===== src/rtl/fifo_frame_packetizer_pkg.sv =====
// Shared definitions for the FIFO frame packetizer: FSM encoding, default
// start-of-frame marker and the byte-lane layout of an 18-bit sample word.
package fifo_frame_pkg;

    typedef enum logic [3:0] {
        ST_IDLE,
        ST_HDR,
        ST_RD,
        ST_WAIT,
        ST_B0,
        ST_B1,
        ST_B2,
        ST_CNT,
        ST_CSUM
    } state_t;

    localparam int         WORD_W      = 18;
    localparam logic [7:0] SOF_DEFAULT = 8'hA5;

    localparam int LANE_HI_MSB  = 17;
    localparam int LANE_HI_LSB  = 16;
    localparam int LANE_MID_MSB = 15;
    localparam int LANE_MID_LSB = 8;
    localparam int LANE_LO_MSB  = 7;

    // Lane 0 carries the two top bits zero-padded, lanes 1 and 2 the lower bytes.
    function automatic logic [7:0] word_lane(input logic [WORD_W-1:0] w, input logic [1:0] lane);
        case (lane)
            2'd0:    word_lane = {6'b0, w[LANE_HI_MSB:LANE_HI_LSB]};
            2'd1:    word_lane = w[LANE_MID_MSB:LANE_MID_LSB];
            default: word_lane = w[LANE_LO_MSB:0];
        endcase
    endfunction

endpackage


===== src/rtl/fifo_frame_packetizer_if.sv =====
// Bus bundle between the packetizer, its upstream sample FIFO and the byte link.
interface fifo_frame_packetizer_if;
    logic        fifo_empty;
    logic [17:0] fifo_q;
    logic        fifo_re;
    logic [7:0]  tx_data;
    logic        tx_valid;
    logic        tx_ready;

    modport master (
        input  fifo_empty, fifo_q, tx_ready,
        output fifo_re, tx_data, tx_valid
    );

    modport slave (
        output fifo_empty, fifo_q, tx_ready,
        input  fifo_re, tx_data, tx_valid
    );
endinterface


===== src/rtl/fifo_frame_packetizer_read_port.sv =====
// FIFO read side: issues the read strobe, tracks the read latency and
// captures the returned word into a holding register.
module fifo_read_port
    import fifo_frame_pkg::*;
#(
    parameter int RD_LAT = 1
) (
    input  logic              clk,
    input  logic              rst_n,
    input  logic              rd_req,
    input  logic              fifo_empty,
    input  logic [WORD_W-1:0] fifo_q,
    output logic              fifo_re,
    output logic              data_ready,
    output logic [WORD_W-1:0] hold_q
);

    logic [RD_LAT-1:0] re_dly;

    assign fifo_re    = rd_req & ~fifo_empty;
    assign data_ready = re_dly[RD_LAT-1];

    // The strobe walks down the delay line; when it reaches the end, Q is valid.
    always_ff @(posedge clk or negedge rst_n) begin
        if (!rst_n) begin
            re_dly <= '0;
            hold_q <= '0;
        end else begin
            re_dly[0] <= fifo_re;
            for (int i = 1; i < RD_LAT; i++) begin
                re_dly[i] <= re_dly[i-1];
            end
            if (data_ready) begin
                hold_q <= fifo_q;
            end
        end
    end

endmodule


===== src/rtl/fifo_frame_packetizer.sv =====
// Drains 18-bit words from a sample FIFO and serializes them into framed
// byte packets: SOF, three bytes per word, word count, XOR checksum.
module fifo_frame_packetizer
    import fifo_frame_pkg::*;
#(
    parameter int         MAX_BURST = 64,
    parameter int         RD_LAT    = 1,
    parameter logic [7:0] SOF_BYTE  = SOF_DEFAULT
) (
    input  logic                    clk,
    input  logic                    rst_n,
    input  logic                    enable,
    fifo_frame_packetizer_if.master bus,
    output logic                    frame_active,
    output logic [15:0]             frame_cnt
);

    state_t            state;
    state_t            state_nx;
    logic [7:0]        word_cnt;
    logic [7:0]        csum;
    logic              rd_req;
    logic              data_ready;
    logic [WORD_W-1:0] hold_q;
    logic              byte_acc;

    fifo_read_port #(.RD_LAT(RD_LAT)) u_read_port (
        .clk        (clk),
        .rst_n      (rst_n),
        .rd_req     (rd_req),
        .fifo_empty (bus.fifo_empty),
        .fifo_q     (bus.fifo_q),
        .fifo_re    (bus.fifo_re),
        .data_ready (data_ready),
        .hold_q     (hold_q)
    );

    assign byte_acc     = bus.tx_valid & bus.tx_ready;
    assign frame_active = (state != ST_IDLE);

    always_ff @(posedge clk or negedge rst_n) begin
        if (!rst_n) begin
            state <= ST_IDLE;
        end else begin
            state <= state_nx;
        end
    end

    // Byte-presenting states hold tx_data purely from registered state, so
    // the byte cannot change while the link stalls.
    always_comb begin
        state_nx     = state;
        bus.tx_valid = 1'b0;
        bus.tx_data  = 8'h00;
        rd_req       = 1'b0;
        case (state)
            ST_IDLE: begin
                if (enable && !bus.fifo_empty) state_nx = ST_HDR;
            end
            ST_HDR: begin
                bus.tx_valid = 1'b1;
                bus.tx_data  = SOF_BYTE;
                if (bus.tx_ready) state_nx = ST_RD;
            end
            ST_RD: begin
                rd_req   = 1'b1;
                state_nx = ST_WAIT;
            end
            ST_WAIT: begin
                if (data_ready) state_nx = ST_B0;
            end
            ST_B0: begin
                bus.tx_valid = 1'b1;
                bus.tx_data  = word_lane(hold_q, 2'd0);
                if (bus.tx_ready) state_nx = ST_B1;
            end
            ST_B1: begin
                bus.tx_valid = 1'b1;
                bus.tx_data  = word_lane(hold_q, 2'd1);
                if (bus.tx_ready) state_nx = ST_B2;
            end
            ST_B2: begin
                bus.tx_valid = 1'b1;
                bus.tx_data  = word_lane(hold_q, 2'd2);
                if (bus.tx_ready) begin
                    if ((word_cnt == 8'(MAX_BURST - 1)) || bus.fifo_empty) state_nx = ST_CNT;
                    else                                                   state_nx = ST_RD;
                end
            end
            ST_CNT: begin
                bus.tx_valid = 1'b1;
                bus.tx_data  = word_cnt;
                if (bus.tx_ready) state_nx = ST_CSUM;
            end
            ST_CSUM: begin
                bus.tx_valid = 1'b1;
                bus.tx_data  = csum;
                if (bus.tx_ready) state_nx = ST_IDLE;
            end
            default: state_nx = ST_IDLE;
        endcase
    end

    // Frame bookkeeping restarts on header entry; the checksum folds in every
    // accepted byte, so by CSUM it covers SOF through COUNT.
    always_ff @(posedge clk or negedge rst_n) begin
        if (!rst_n) begin
            word_cnt  <= '0;
            csum      <= '0;
            frame_cnt <= '0;
        end else if (state == ST_IDLE && state_nx == ST_HDR) begin
            word_cnt <= '0;
            csum     <= '0;
        end else if (byte_acc) begin
            csum <= csum ^ bus.tx_data;
            if (state == ST_B2)   word_cnt  <= word_cnt + 8'd1;
            if (state == ST_CSUM) frame_cnt <= frame_cnt + 16'd1;
        end
    end

endmodule


===== src/flat_wrapper.sv =====
// flat-port wrapper written by rule: the top's interface ports become plain ports
module fifo_frame_packetizer_flat import fifo_frame_pkg::*;
#(
    parameter int         MAX_BURST = 64,
    parameter int         RD_LAT    = 1,
    parameter logic [7:0] SOF_BYTE  = SOF_DEFAULT
)
  (clk, rst_n, enable, frame_active, frame_cnt, bus_fifo_empty, bus_fifo_q, bus_tx_ready, bus_fifo_re, bus_tx_data, bus_tx_valid);
  fifo_frame_packetizer_if bus_i ();
  input  logic clk;
  input  logic rst_n;
  input  logic enable;
  output logic frame_active;
  output logic [15:0] frame_cnt;
  input wire logic [$bits(bus_i.fifo_empty)-1:0] bus_fifo_empty;
  input wire logic [$bits(bus_i.fifo_q)-1:0] bus_fifo_q;
  input wire logic [$bits(bus_i.tx_ready)-1:0] bus_tx_ready;
  output wire logic [$bits(bus_i.fifo_re)-1:0] bus_fifo_re;
  output wire logic [$bits(bus_i.tx_data)-1:0] bus_tx_data;
  output wire logic [$bits(bus_i.tx_valid)-1:0] bus_tx_valid;
  assign bus_i.fifo_empty = bus_fifo_empty;
  assign bus_i.fifo_q = bus_fifo_q;
  assign bus_i.tx_ready = bus_tx_ready;
  assign bus_fifo_re = bus_i.fifo_re;
  assign bus_tx_data = bus_i.tx_data;
  assign bus_tx_valid = bus_i.tx_valid;
  fifo_frame_packetizer #(.MAX_BURST(MAX_BURST), .RD_LAT(RD_LAT), .SOF_BYTE(SOF_BYTE)) u_core (.clk(clk), .rst_n(rst_n), .enable(enable), .bus(bus_i), .frame_active(frame_active), .frame_cnt(frame_cnt));
endmodule

===== config.mk =====
export PLATFORM = asap7
export DESIGN_NAME = fifo_frame_packetizer_flat
export DESIGN_NICKNAME = d
export VERILOG_FILES = /design/src/rtl/fifo_frame_packetizer_pkg.sv /design/src/rtl/fifo_frame_packetizer_if.sv /design/src/rtl/fifo_frame_packetizer_read_port.sv /design/src/rtl/fifo_frame_packetizer.sv /design/src/flat_wrapper.sv
export SDC_FILE = /design/constraint.sdc
export NUM_CORES = 1
export LEC_CHECK = 0
export ABC_AREA = 0
export BUFFER_PORTS_ARGS = -buffer_cell BUFx2_ASAP7_75t_R
export CAP_MARGIN = 20
export CORE_MARGIN = 1
export CORE_UTILIZATION = 46
export CORNER = WC
export DETAILED_ROUTE_END_ITERATION = 10
export PLACE_DENSITY = 0.77
export SYNTH_ARGS = -nofsm -noshare
export SYNTH_HDL_FRONTEND = slang
export SYNTH_SLANG_ARGS = --single-unit

===== constraint.sdc =====
# times in ps, capacitances in fF
create_clock -name clk -period 580 [get_ports clk]
set_input_delay 87 -clock clk [delete_from_list [all_inputs] [get_ports clk]]
set_output_delay 87 -clock clk [all_outputs]
set_load 0.5 [all_outputs]

==> run metrics, run 1 <==
Placer Congestion=0.560; Max-slew headroom=0.252; core area=97.1 sq um; yosys warns=1; syn avg cell area=0.144 sq um; fin crit share=0.993; vias=3,376; M4 WL=83 microns; unrepaired setup endpoints after global routing=yes; Final #Nets=472; CTS tree=built; largest family of logic cells by synthesized area=simple AND/OR/NAND/NOR gates; GRT overflow=0; # diodes=0; Peak VDD IR=1.82 mV; M2 WL=335 microns; H-tree levels=2; Syn Inst Count=324; CTS buffer count=5; clk_skew=12.0 ps; internal power=230 uW; vias in the first global route=3,007; Final Power=374 uW; FILL cells=518; CP arrival=489 ps; Buffers on Ports=49; Hold WC Path Type=primary input to flop; Clk pwr share=0.097; Max Fclk=1740 MHz; Area Overhead vs Synth=21.1%; overall routing resource usage=0.0748; Max Cap Viol=0; Slew @ Worst Pin=239 ps; M3 routed WL=449 microns; FF/Latch Area=20.8 sq um; largest net degree at the start of global routing=36; initial drt markers=107; critical path type=flop to output pin; final hold vios=0; PwrDens=6640 nW/um^2; Critical Path RT=493 ps; Crit Path Max Fanout=7; #FFs+latches synth=55; Simple-Gate Fraction of Synth Area=0.227; cell area after synthesis=46.5 sq um; multi-input logic area=22.3 sq um; Worst Setup Start Kind=flop; Root Driver=BUFx2; combinational share of power=0.514; Die H=12.1 microns; clock sinks=55; P_sw=144 uW; LEAKAGE=0.541 uW; Worst-Skew Late Latency=89 ps; Rows=36; share of layout cells above drive strength 1=0.370; Post-Route WL=902 microns; num ports=50; Reg power frac=0.389; final setup margin=4.10 ps; final setup fails=0; xor and xnor area share after synthesis=0.0492; DPL Wire Length=669 microns; DR vias/cell=6.48; Die W=12.1 microns; Slew Viols, Final=0; clock transition at the registers of the reported paths=81 ps; Adder-Cell Fraction of Synth Area=0; antenna viol nets, final=0; Sw Ratio=0.384; initial core utilization=0.479; Post-route DRC=0; first-pass GRT wire length=1.44 mm; die area=145 sq um; synth unique cells=40; drt pass-1 iters=4; Compound-Gate Fraction of Synth Area=0.200; final worst path period need=576 ps; outcome=complete, no violations; worst slack, placed=73.3 ps; Critical Path End Type=output pin; clock tree buffer depth=2; sequential share of the synthesized area=0.448; DR WL/cell=1.73 microns
## Yosys cell counts
cell | count | area (sq um)
AND4x1 | 5 | 0.510
BUFx12f | 1 | 0.262
XOR2x2 | 3 | 0.481
AND2x2 | 21 | 1.84
BUFx6f | 1 | 0.146
OA22x2 | 2 | 0.292
OR3x1 | 23 | 2.01
NOR2x1 | 11 | 0.962
XNOR2x2 | 8 | 1.28
OR5x1 | 1 | 0.117
AO32x1 | 1 | 0.117
OAI21x1 | 23 | 2.68
OAI22x1 | 6 | 0.875
BUFx2 | 17 | 1.24
AO222x2 | 1 | 0.175
AND4x2 | 1 | 0.117
INVx8 | 1 | 0.146
AO21x1 | 22 | 1.92
OR4x2 | 1 | 0.117
NOR3x1 | 2 | 0.321
OR2x4 | 1 | 0.117
OR5x2 | 1 | 0.131
NAND2x1 | 17 | 1.49
OA21x2 | 11 | 1.12
AO22x1 | 2 | 0.262
AOI21x1 | 3 | 0.350
TIEHIx1 | 1 | 0.0437
AND5x1 | 1 | 0.117
NAND3x1 | 2 | 0.321
INVx2 | 1 | 0.0583
XNOR2x1 | 3 | 0.525
INVx1 | 36 | 1.57
DFFASRHQNx1 | 55 | 20.8
AO221x1 | 1 | 0.146
OR2x2 | 6 | 0.525
OR4x1 | 7 | 0.714
OA211x2 | 10 | 1.17
AND3x1 | 13 | 1.14
BUFx3 | 1 | 0.0875
AOI211x1 | 1 | 0.175
## through the flow
stage	cells	hold WS, ps	instance area, sq um	util	setup TNS, ps
6_report	521	4.40	56.3	0.580	0
5_1_grt	521	0.0231	56.3	0.580	-23.2
4_1_cts	504	5.97	54.9	0.566	0
3_5_place_dp	489	83.5	53.6	0.552	0
3_3_place_gp	489	83.1	53.6	0.552	0
2_1_floorplan	378	58.8	48.9	-	0
## critical path, cell delays in order (launching register included)
cell and delay (ps):
DFFASRHQNx1 149, BUFx6f 49, AND2x4 29, AO22x2 37, AO222x2 71, AO21x1 37
BUFx3 26
## what timing repair did
item / CTS / global route
endpoints found under the setup margin: 8 / 7
hold endpoints to repair: 0 / 3
hold buffers: 0 / 3
setup buffers: 8 / 14
pin swaps: 1 / 7
resized for setup: 7 / 9
gates cloned: 0 / 1
## cell families (layout without fill, tap and decap cells)
kind of cell / count (synthesis) / after routing
buffers and inverters: 58 / 129
other: 1 / 55
XOR/XNOR: 14 / 14
AND/OR/NAND/NOR: 113 / 113
flip-flops: 55 / 55
AO/OA/AOI/OAI: 83 / 83
## state kept, by name, indices dropped and copies added, names as in the netlist
register                       count
u_core.state                       4
u_core.frame_cnt                  16
u_core.csum                        8
u_core.u_read_port.hold_q         18
u_core.word_cnt                    8
u_core.u_read_port.data_ready      1
## metal layers
| metal | part of all wire | track usage | vias up |
|---|---|---|---|
| M7 | 0 | 0 | - |
| M6 | 0 | 0 | 0 |
| M5 | 0.037 | 0.0236 | 0 |
| M4 | 0.092 | 0.0185 | 38 |
| M3 | 0.50 | 0.143 | 192 |
| M2 | 0.37 | 0.181 | 1856 |
| M1 | - | - | 1290 |
## worst paths after layout
kind | endpoint | slack, ps | cells past startpoint | startpoint
worst max-delay path | bus_tx_data[0] | 4 | 6 | u_core.state[0]
worst min-delay path | u_core.u_read_port.hold_q[9] | 4 | 3 | bus_fifo_q[9]
worst max register to register | u_core.frame_cnt[15] | 33 | 7 | u_core.state[2]
worst min register to register | u_core.u_read_port.hold_q[12] | 80 | 1 | u_core.u_read_port.hold_q[12]
max in group asynchronous | u_core.u_read_port.hold_q[0] | 396 | 2 | rst_n
min in group asynchronous | u_core.frame_cnt[14] | 28 | 1 | rst_n
## power groups by stage
stage | combinational (uW) | sequential [uW] | clock (uW)
after CTS | 181 | 145 | 36.7
after global placement | 166 | 149 | 0
after floorplan | 146 | 141 | 0
final | 192 | 145 | 36.2
after global routing | 202 | 148 | 39.3
after detailed placement | 168 | 150 | 0
## placed cells by master, fill, tap and decap left out, types with 2 or more instances in the layout
| cell type | instances |
|---|---|
| BUFx2 | 80 |
| DFFASRHQNx1 | 55 |
| TIEHIx1 | 55 |
| INVx1 | 34 |
| OR3x1 | 23 |
| OAI21x1 | 23 |
| AO21x1 | 22 |
| AND2x2 | 20 |
| NAND2x1 | 16 |
| AND3x1 | 12 |
| OA21x2 | 11 |
| OA211x2 | 10 |
| NOR2x1 | 10 |
| XNOR2x2 | 8 |
| BUFx3 | 8 |
| OAI22x1 | 6 |
| OR4x1 | 6 |
| OR2x2 | 6 |
| AND4x1 | 5 |
| INVx2 | 3 |
| AOI21x1 | 3 |
| XOR2x2 | 3 |
| XNOR2x1 | 3 |
| OR4x2 | 2 |
| NAND3x1 | 2 |
| OA22x2 | 2 |
| NOR3x1 | 2 |
## cell type report
cell class | count | area share
Clock inverter | 2 | 0.00285
Multi-Input combinational cell | 210 | 0.396
Timing Repair Buffer | 84 | 0.112
Clock buffer | 5 | 0.00647
Tap cell | 72 | 0.0373
Inverter | 38 | 0.0321
Sequential cell | 55 | 0.370
Tie cell | 55 | 0.0427
Note: power is estimated with default switching activity, not from simulation.
==> run 2, diff against run 1 <==
--- a/config.mk
+++ b/config.mk
@@ -5,14 +5,14 @@
 export SDC_FILE = /design/constraint.sdc
 export NUM_CORES = 1
 export LEC_CHECK = 0
-export ABC_AREA = 0
+export ABC_AREA = 1
 export BUFFER_PORTS_ARGS = -buffer_cell BUFx2_ASAP7_75t_R
 export CAP_MARGIN = 20
 export CORE_MARGIN = 1
 export CORE_UTILIZATION = 46
 export CORNER = WC
 export DETAILED_ROUTE_END_ITERATION = 10
-export PLACE_DENSITY = 0.77
+export PLACE_DENSITY = 0.76
 export SYNTH_ARGS = -nofsm -noshare
 export SYNTH_HDL_FRONTEND = slang
 export SYNTH_SLANG_ARGS = --single-unit
==> constraint.sdc (replaced) <==
# times in ps, capacitances in fF
create_clock -name clk -period 580 [get_ports clk]
set_input_delay 29 -clock clk [delete_from_list [all_inputs] [get_ports clk]]
set_output_delay 29 -clock clk [all_outputs]
set_load 0.5 [all_outputs]
==> run metrics, run 2 <==
outcome=complete, no violations; combinational share of power=0.478 (-0.036); Worst Setup Start Kind=flop; Root Driver=BUFx4; final setup fails=0 (unchanged); top-area cell type share of the netlist area=0.398 (-0.0505); Worst R2R End=u_core.word_cnt[6]; CTS buffer count=5 (unchanged); first-pass GRT wire length=1.54 mm (+6.7%); most frequent cell after synthesis=DFFASRHQNx1; multi-input logic area=27.7 sq um (+24%); worst reg-to-reg path cell count=6 (-1); # diodes=0 (unchanged); final hold vios=0 (unchanged); commonest non-fill, non-tap cell in the layout=BUFx2; Slew Viols, Final=0 (unchanged); final instance area=63.6 sq um (+13%); Worst-Skew Late Latency=87 ps (-2 ps); GRT overflow=0 (unchanged); initial drt markers=83 (-22%); initial core utilization=0.468 (-0.0111); synth cell count leaders=DFFASRHQNx1, NAND2x1, INVx1, OAI21x1, NOR2x1; drt pass-1 iters=3 (-1); clock sinks=55 (unchanged); DR vias/cell=5.94 (-8.3%); Post-synth top flop=DFFASRHQNx1; Reg power frac=0.391 (+0.002); Clk pwr share=0.131 (+0.034); critical path type=flop to output pin; Area Overhead vs Synth=21.2%; Max-slew headroom=0.236 (-0.0164); yosys warns=1 (unchanged); FF/Latch Area=20.8 sq um (unchanged); setup TNS=0 ps (unchanged); final worst path period need=552 ps (-24.0 ps); Max Fclk=1810 MHz (+4.4%); Inst Count DP=552 (+13%); CP arrival=523 ps (+34 ps); die area=161 sq um (+11%); Hold WC Path Type=primary input to asynchronous set/reset pin; Critical Path End Type=output pin; antenna viol nets, final=0 (unchanged); clock transition at the registers of the reported paths=47 ps (-34 ps); DPL Wire Length=729 microns (+9.0%); core area=112 sq um (+15%); Post-Route WL=914 microns (+1.3%); Die H=12.7 microns (+5.1%); crit path from=u_core.state[3]; FILL cells=650 (+25%); CTS resizes=0 (-7); Rows=39 (+8.3%); overall routing resource usage=0.0718 (-0.00294); sequential share of the synthesized area=0.398 (-0.0505); top post-synthesis cells by area=DFFASRHQNx1, NAND2x1, OAI21x1; CTS tree=built; Final #Nets=543 (+15%); Buffers on Ports=49 (unchanged); Post-route DRC=0 (unchanged); r2r setup slk=98 ps (+65 ps); r2r startpoint=u_core.state[2]; Slew @ Worst Pin=245 ps (+5.23 ps); largest net degree at the start of global routing=37 (+2.8%); Synth area leader=DFFASRHQNx1; num ports=50 (unchanged); fin cells=599 (+15%); Final Power=366 uW (-2.1%); Crit Path Max Fanout=9 (+2); Critical Path RT=551 ps (+58 ps); most flop-heavy register=u_core.u_read_port.hold_q; Placed Area=59.8 sq um (+12%); synth unique cells=28 (-30%); final cell utilization of the core=0.567 (-0.0127); Sw Ratio=0.408 (+0.0236); most frequent cells in the layout=BUFx2, DFFASRHQNx1, TIEHIx1; internal power=216 uW (-5.9%); PwrDens=5760 nW/um^2 (-13%); syn avg cell area=0.139 sq um (-3.2%); end point of the critical path=bus_tx_data[1]; LEAKAGE=0.663 uW (+22%); Max Cap Viol=0 (unchanged); cell area after synthesis=52.4 sq um (+13%); #FFs+latches synth=55 (unchanged); Placer Congestion=0.568 (+1.3%); clock tree buffer depth=2 (unchanged); P_sw=149 uW (+3.9%); biggest regs=u_core.u_read_port.hold_q (18), u_core.frame_cnt (16); H-tree levels=2 (unchanged); fin crit share=0.951 (-0.0415); vias in the first global route=3,416 (+14%); share of layout cells above drive strength 1=0.359 (-0.0108); asr flop ratio synth=1.00 (unchanged); Die W=12.7 microns (+5.1%); Syn Inst Count=377 (+16%); clk_skew=7.64 ps (-4.35 ps); Peak VDD IR=2.51 mV (+38%); max reg flops=18 (unchanged); vias=3,558 (+5.4%); unrepaired setup endpoints after global routing=no; DR WL/cell=1.53 microns (-12%)
-- run 2: kinds of logic after synthesis --
logic type	synth area share
AND/OR/NAND/NOR	0.334
AO/OA/AOI/OAI	0.152
buffers and inverters	0.0723
flip-flops	0.398
XOR/XNOR	0.0434
other	0.000834
-- run 2: area by class of cell --
class / count / share of cell area
inverter: 53 / 0.0388
multi-input combinational: 255 / 0.436
clock buffer: 6 / 0.0112
tie: 55 / 0.0378
clock inverter: 2 / 0.00275
tap: 78 / 0.0358
timing repair buffer: 95 / 0.109
sequential: 55 / 0.328
-- run 2: how the worst min path moves through the flow --
| stage | startpoint | end | cells past startpoint |
|---|---|---|---|
| after CTS | rst_n | u_core.csum[4] | 2 |
| after detailed placement | bus_fifo_q[15] | u_core.u_read_port.hold_q[15] | 2 |
| after floorplan | rst_n | u_core.csum[0] | 0 |
| after global placement | bus_fifo_q[9] | u_core.u_read_port.hold_q[9] | 2 |
| final | rst_n | u_core.csum[6] | 2 |
| after global routing | rst_n | u_core.csum[6] | 2 |
-- run 2: power by group through the flow --
stage | combinational [uW] | clock (uW) | sequential, uW
2_1_floorplan | 154 | 0 | 139
3_3_place_gp | 170 | 0 | 146
3_5_place_dp | 172 | 0 | 146
4_1_cts | 176 | 48.5 | 143
5_1_grt | 185 | 51.4 | 145
6_report | 175 | 47.8 | 143
-- run 2: through the flow --
stage / hold slack [ps] / worst slack [ps]
CTS: 6.97 / 28.9
detailed placement: 69.1 / 106
floorplan: 0.752 / 165
global placement: 68.8 / 113
finish: 1.94 / 28.1
global route: 8.80 / 5.56
-- run 2: timing repair --
item / CTS / global route
hold endpoints to repair: 55 / 0
hold buffers: 39 / 0
setup endpoints to repair: 0 / 0
setup buffers: 0 / 0
-- run 2: layer usage --
layer	track usage	wire, microns	up-vias
M7	0	0	-
M4	0.0152	64	41
M2	0.166	346	1940
M1	-	-	1417
M6	0	0	0
M5	0.0256	40	0
M3	0.145	463	160
-- run 2: worst max-delay path, stage by stage (launching register included) --
cell,delay (ps)
DFFASRHQNx1,141
INVx3,40
NOR2x1,41
BUFx2,75
NAND2x1,39
OAI22x1,28
OR2x2,41
BUFx2,28
==> run 3, diff against run 2 <==
--- a/config.mk
+++ b/config.mk
@@ -8,6 +8,7 @@
 export ABC_AREA = 1
 export BUFFER_PORTS_ARGS = -buffer_cell BUFx2_ASAP7_75t_R
 export CAP_MARGIN = 20
+export CORE_ASPECT_RATIO = 0.6
 export CORE_MARGIN = 1
 export CORE_UTILIZATION = 46
 export CORNER = WC
==> run metrics, run 3 (synthesized netlist as in run 2, its figures left out) <==
Die H=10.3 microns (-19%); outcome=complete, no violations; r2r setup slk=83 ps (-15 ps); P_sw=149 uW (about the same); worst reg-to-reg path cell count=8 (+2); internal power=220 uW (+1.8%); most flop-heavy register=u_core.u_read_port.hold_q; FILL cells=598 (-8.0%); final setup fails=0 (unchanged); initial core utilization=0.472 (+0.00387); Post-route DRC=0 (unchanged); final setup margin=33.9 ps (+5.75 ps); Worst Setup Start Kind=flop; Slew Viols, Final=0 (unchanged); final hold vios=0 (unchanged); LEAKAGE=0.671 uW (+1.3%); die area=162 sq um (+0.86%); antenna viol nets, final=0 (unchanged); vias in the first global route=3,413 (-0.088%); DPL Wire Length=820 microns (+12%); H-tree levels=2 (unchanged); Final Power=370 uW (+1.1%); setup TNS=0 ps (unchanged); biggest regs=u_core.u_read_port.hold_q (18), u_core.frame_cnt (16); crit path from=u_core.state[1]; Critical Path RT=551 ps (about the same); slowest stage delay, CP=122 ps (-20 ps); Sw Ratio=0.404 (-0.00404); Post-Route WL=1.02 mm (+11%); Final #Nets=545 (+0.37%); worst slack, placed=90.7 ps (-15.5 ps); CTS tree=built; Slowest-stage cell, CP=DFFASRHQNx1; combinational share of power=0.472 (-0.006); Placer Congestion=0.575 (+1.3%); clock tree buffer depth=2 (unchanged); PwrDens=5840 nW/um^2 (+1.5%); unrepaired setup endpoints after global routing=no; crit-path leading delay family=simple AND/OR/NAND/NOR gates; overall routing resource usage=0.0793 (+0.00743); Max Fclk=1830 MHz (+1.1%); clk_skew=6.94 ps (-0.699 ps); clock sinks=55 (unchanged); Rows=30 (-23%); r2r startpoint=u_core.state[3]; Peak VDD IR=1.78 mV (-29%); Worst-Skew Late Latency=86 ps (about the same); critical path type=flop to output pin; Crit path buffers/inverters=2 (-1); Buffers on Ports=49 (unchanged); CTS buffer count=5 (unchanged); Critical Path Most Common Cell=BUFx2; CP arrival=517 ps (-6 ps); largest net degree at the start of global routing=38 (+2.7%); num ports=50 (unchanged); Slew @ Worst Pin=175 ps (-70.0 ps); Area Overhead vs Synth=20.8%; Clk pwr share=0.132 (about the same); Worst R2R End=u_core.frame_cnt[3]; # diodes=0 (unchanged); initial drt markers=61 (-27%); crit path cell chain=BUFx2 -> NOR2x1 -> AND2x2 -> NAND2x1 -> OAI21x1 -> OR2x2 -> BUFx2; core area=111 sq um (-0.82%); Root Driver=BUFx4; final worst path period need=546 ps (-5.75 ps); max reg flops=18 (unchanged); first-pass GRT wire length=1.68 mm (+9.3%); Hold WC Path Type=primary input to asynchronous set/reset pin; clock transition at the registers of the reported paths=43 ps (-4 ps); Max-slew headroom=0.454 (+0.219); fin crit share=0.942 (-0.00991); most frequent cells in the layout=BUFx2, DFFASRHQNx1, TIEHIx1; drt pass-1 iters=4 (+1); worst hold margin=3.79 ps (+1.85 ps); DR vias/cell=6.42 (+8.0%); setup bufs post-CTS=0 (unchanged); vias=3,734 (+4.9%); Crit Path Max Fanout=6 (-3); final cell utilization of the core=0.570 (+0.00259); Critical Path End Type=output pin; commonest non-fill, non-tap cell in the layout=BUFx2; share of layout cells above drive strength 1=0.362 (+0.00314); Reg power frac=0.396 (+0.005); GRT overflow=0 (unchanged); Max Cap Viol=0 (unchanged); Die W=15.8 microns (+25%); DR WL/cell=1.75 microns (+15%)
[run 3: changes by cell type in the layout (fill, tap and decap cells not counted), sizes merged]
cell  delta
BUF      +3
INV      -2
[run 3: stage by stage]
stage / cells / area [sq um]
after floorplan: 431 / 54.8
after global placement: 535 / 59.5
after detailed placement: 535 / 59.5
after CTS: 582 / 63.3
after global routing: 582 / 63.3
final: 582 / 63.3
[run 3: how the worst max path moves through the flow]
| stage | to | slack (ps) | cells past startpoint |
|---|---|---|---|
| final | bus_tx_data[4] | 34 | 7 |
| after global routing | bus_tx_data[4] | 17 | 7 |
| after global placement | u_core.frame_cnt[6] | 104 | 8 |
| after detailed placement | u_core.frame_cnt[6] | 91 | 8 |
| after floorplan | u_core.frame_cnt[6] | 165 | 9 |
| after CTS | bus_tx_data[3] | 10 | 6 |
[run 3: tightest hold or removal path, delay by kind of cell]
family | cells | cell delay (ps)
buffers and inverters | 3 | 115
[run 3: metal layers]
metal  global-route usage  vias to the layer above  share of wire  routed length, microns
M1                      -                     1421              -                       -
M2                  0.214                     2071           0.44                     444
M3                  0.137                      207           0.44                     446
M4                 0.0244                       35           0.10                     106
M5                 0.0156                        0          0.022                      22
M6                      0                        0              0                       0
M7                      0                        -              0                       0
[run 3: cell type report]
cell class                      instances  area (sq um)  area share
Tap cell                               60          1.75      0.0276
Sequential cell                        55          20.8       0.329
Timing Repair Buffer                   97          7.17       0.113
Multi-Input combinational cell        255          27.8       0.439
Tie cell                               55          2.41      0.0380
Inverter                               53          2.46      0.0389
Clock buffer                            7         0.889      0.0140
[run 3: timing repair]
action	in CTS	in global routing
endpoints found under the hold margin	38	0
hold buffers	40	0
gates resized for setup	0	1
endpoints found under the setup margin	0	3
[run 3: power groups by stage]
stage               combinational (uW)  clock, uW  sequential, uW
floorplan                          154          0             139
global placement                   169          0             148
detailed placement                 171          0             149
CTS                                175       49.9             146
global route                       184       51.9             149
finish                             175       48.9             146
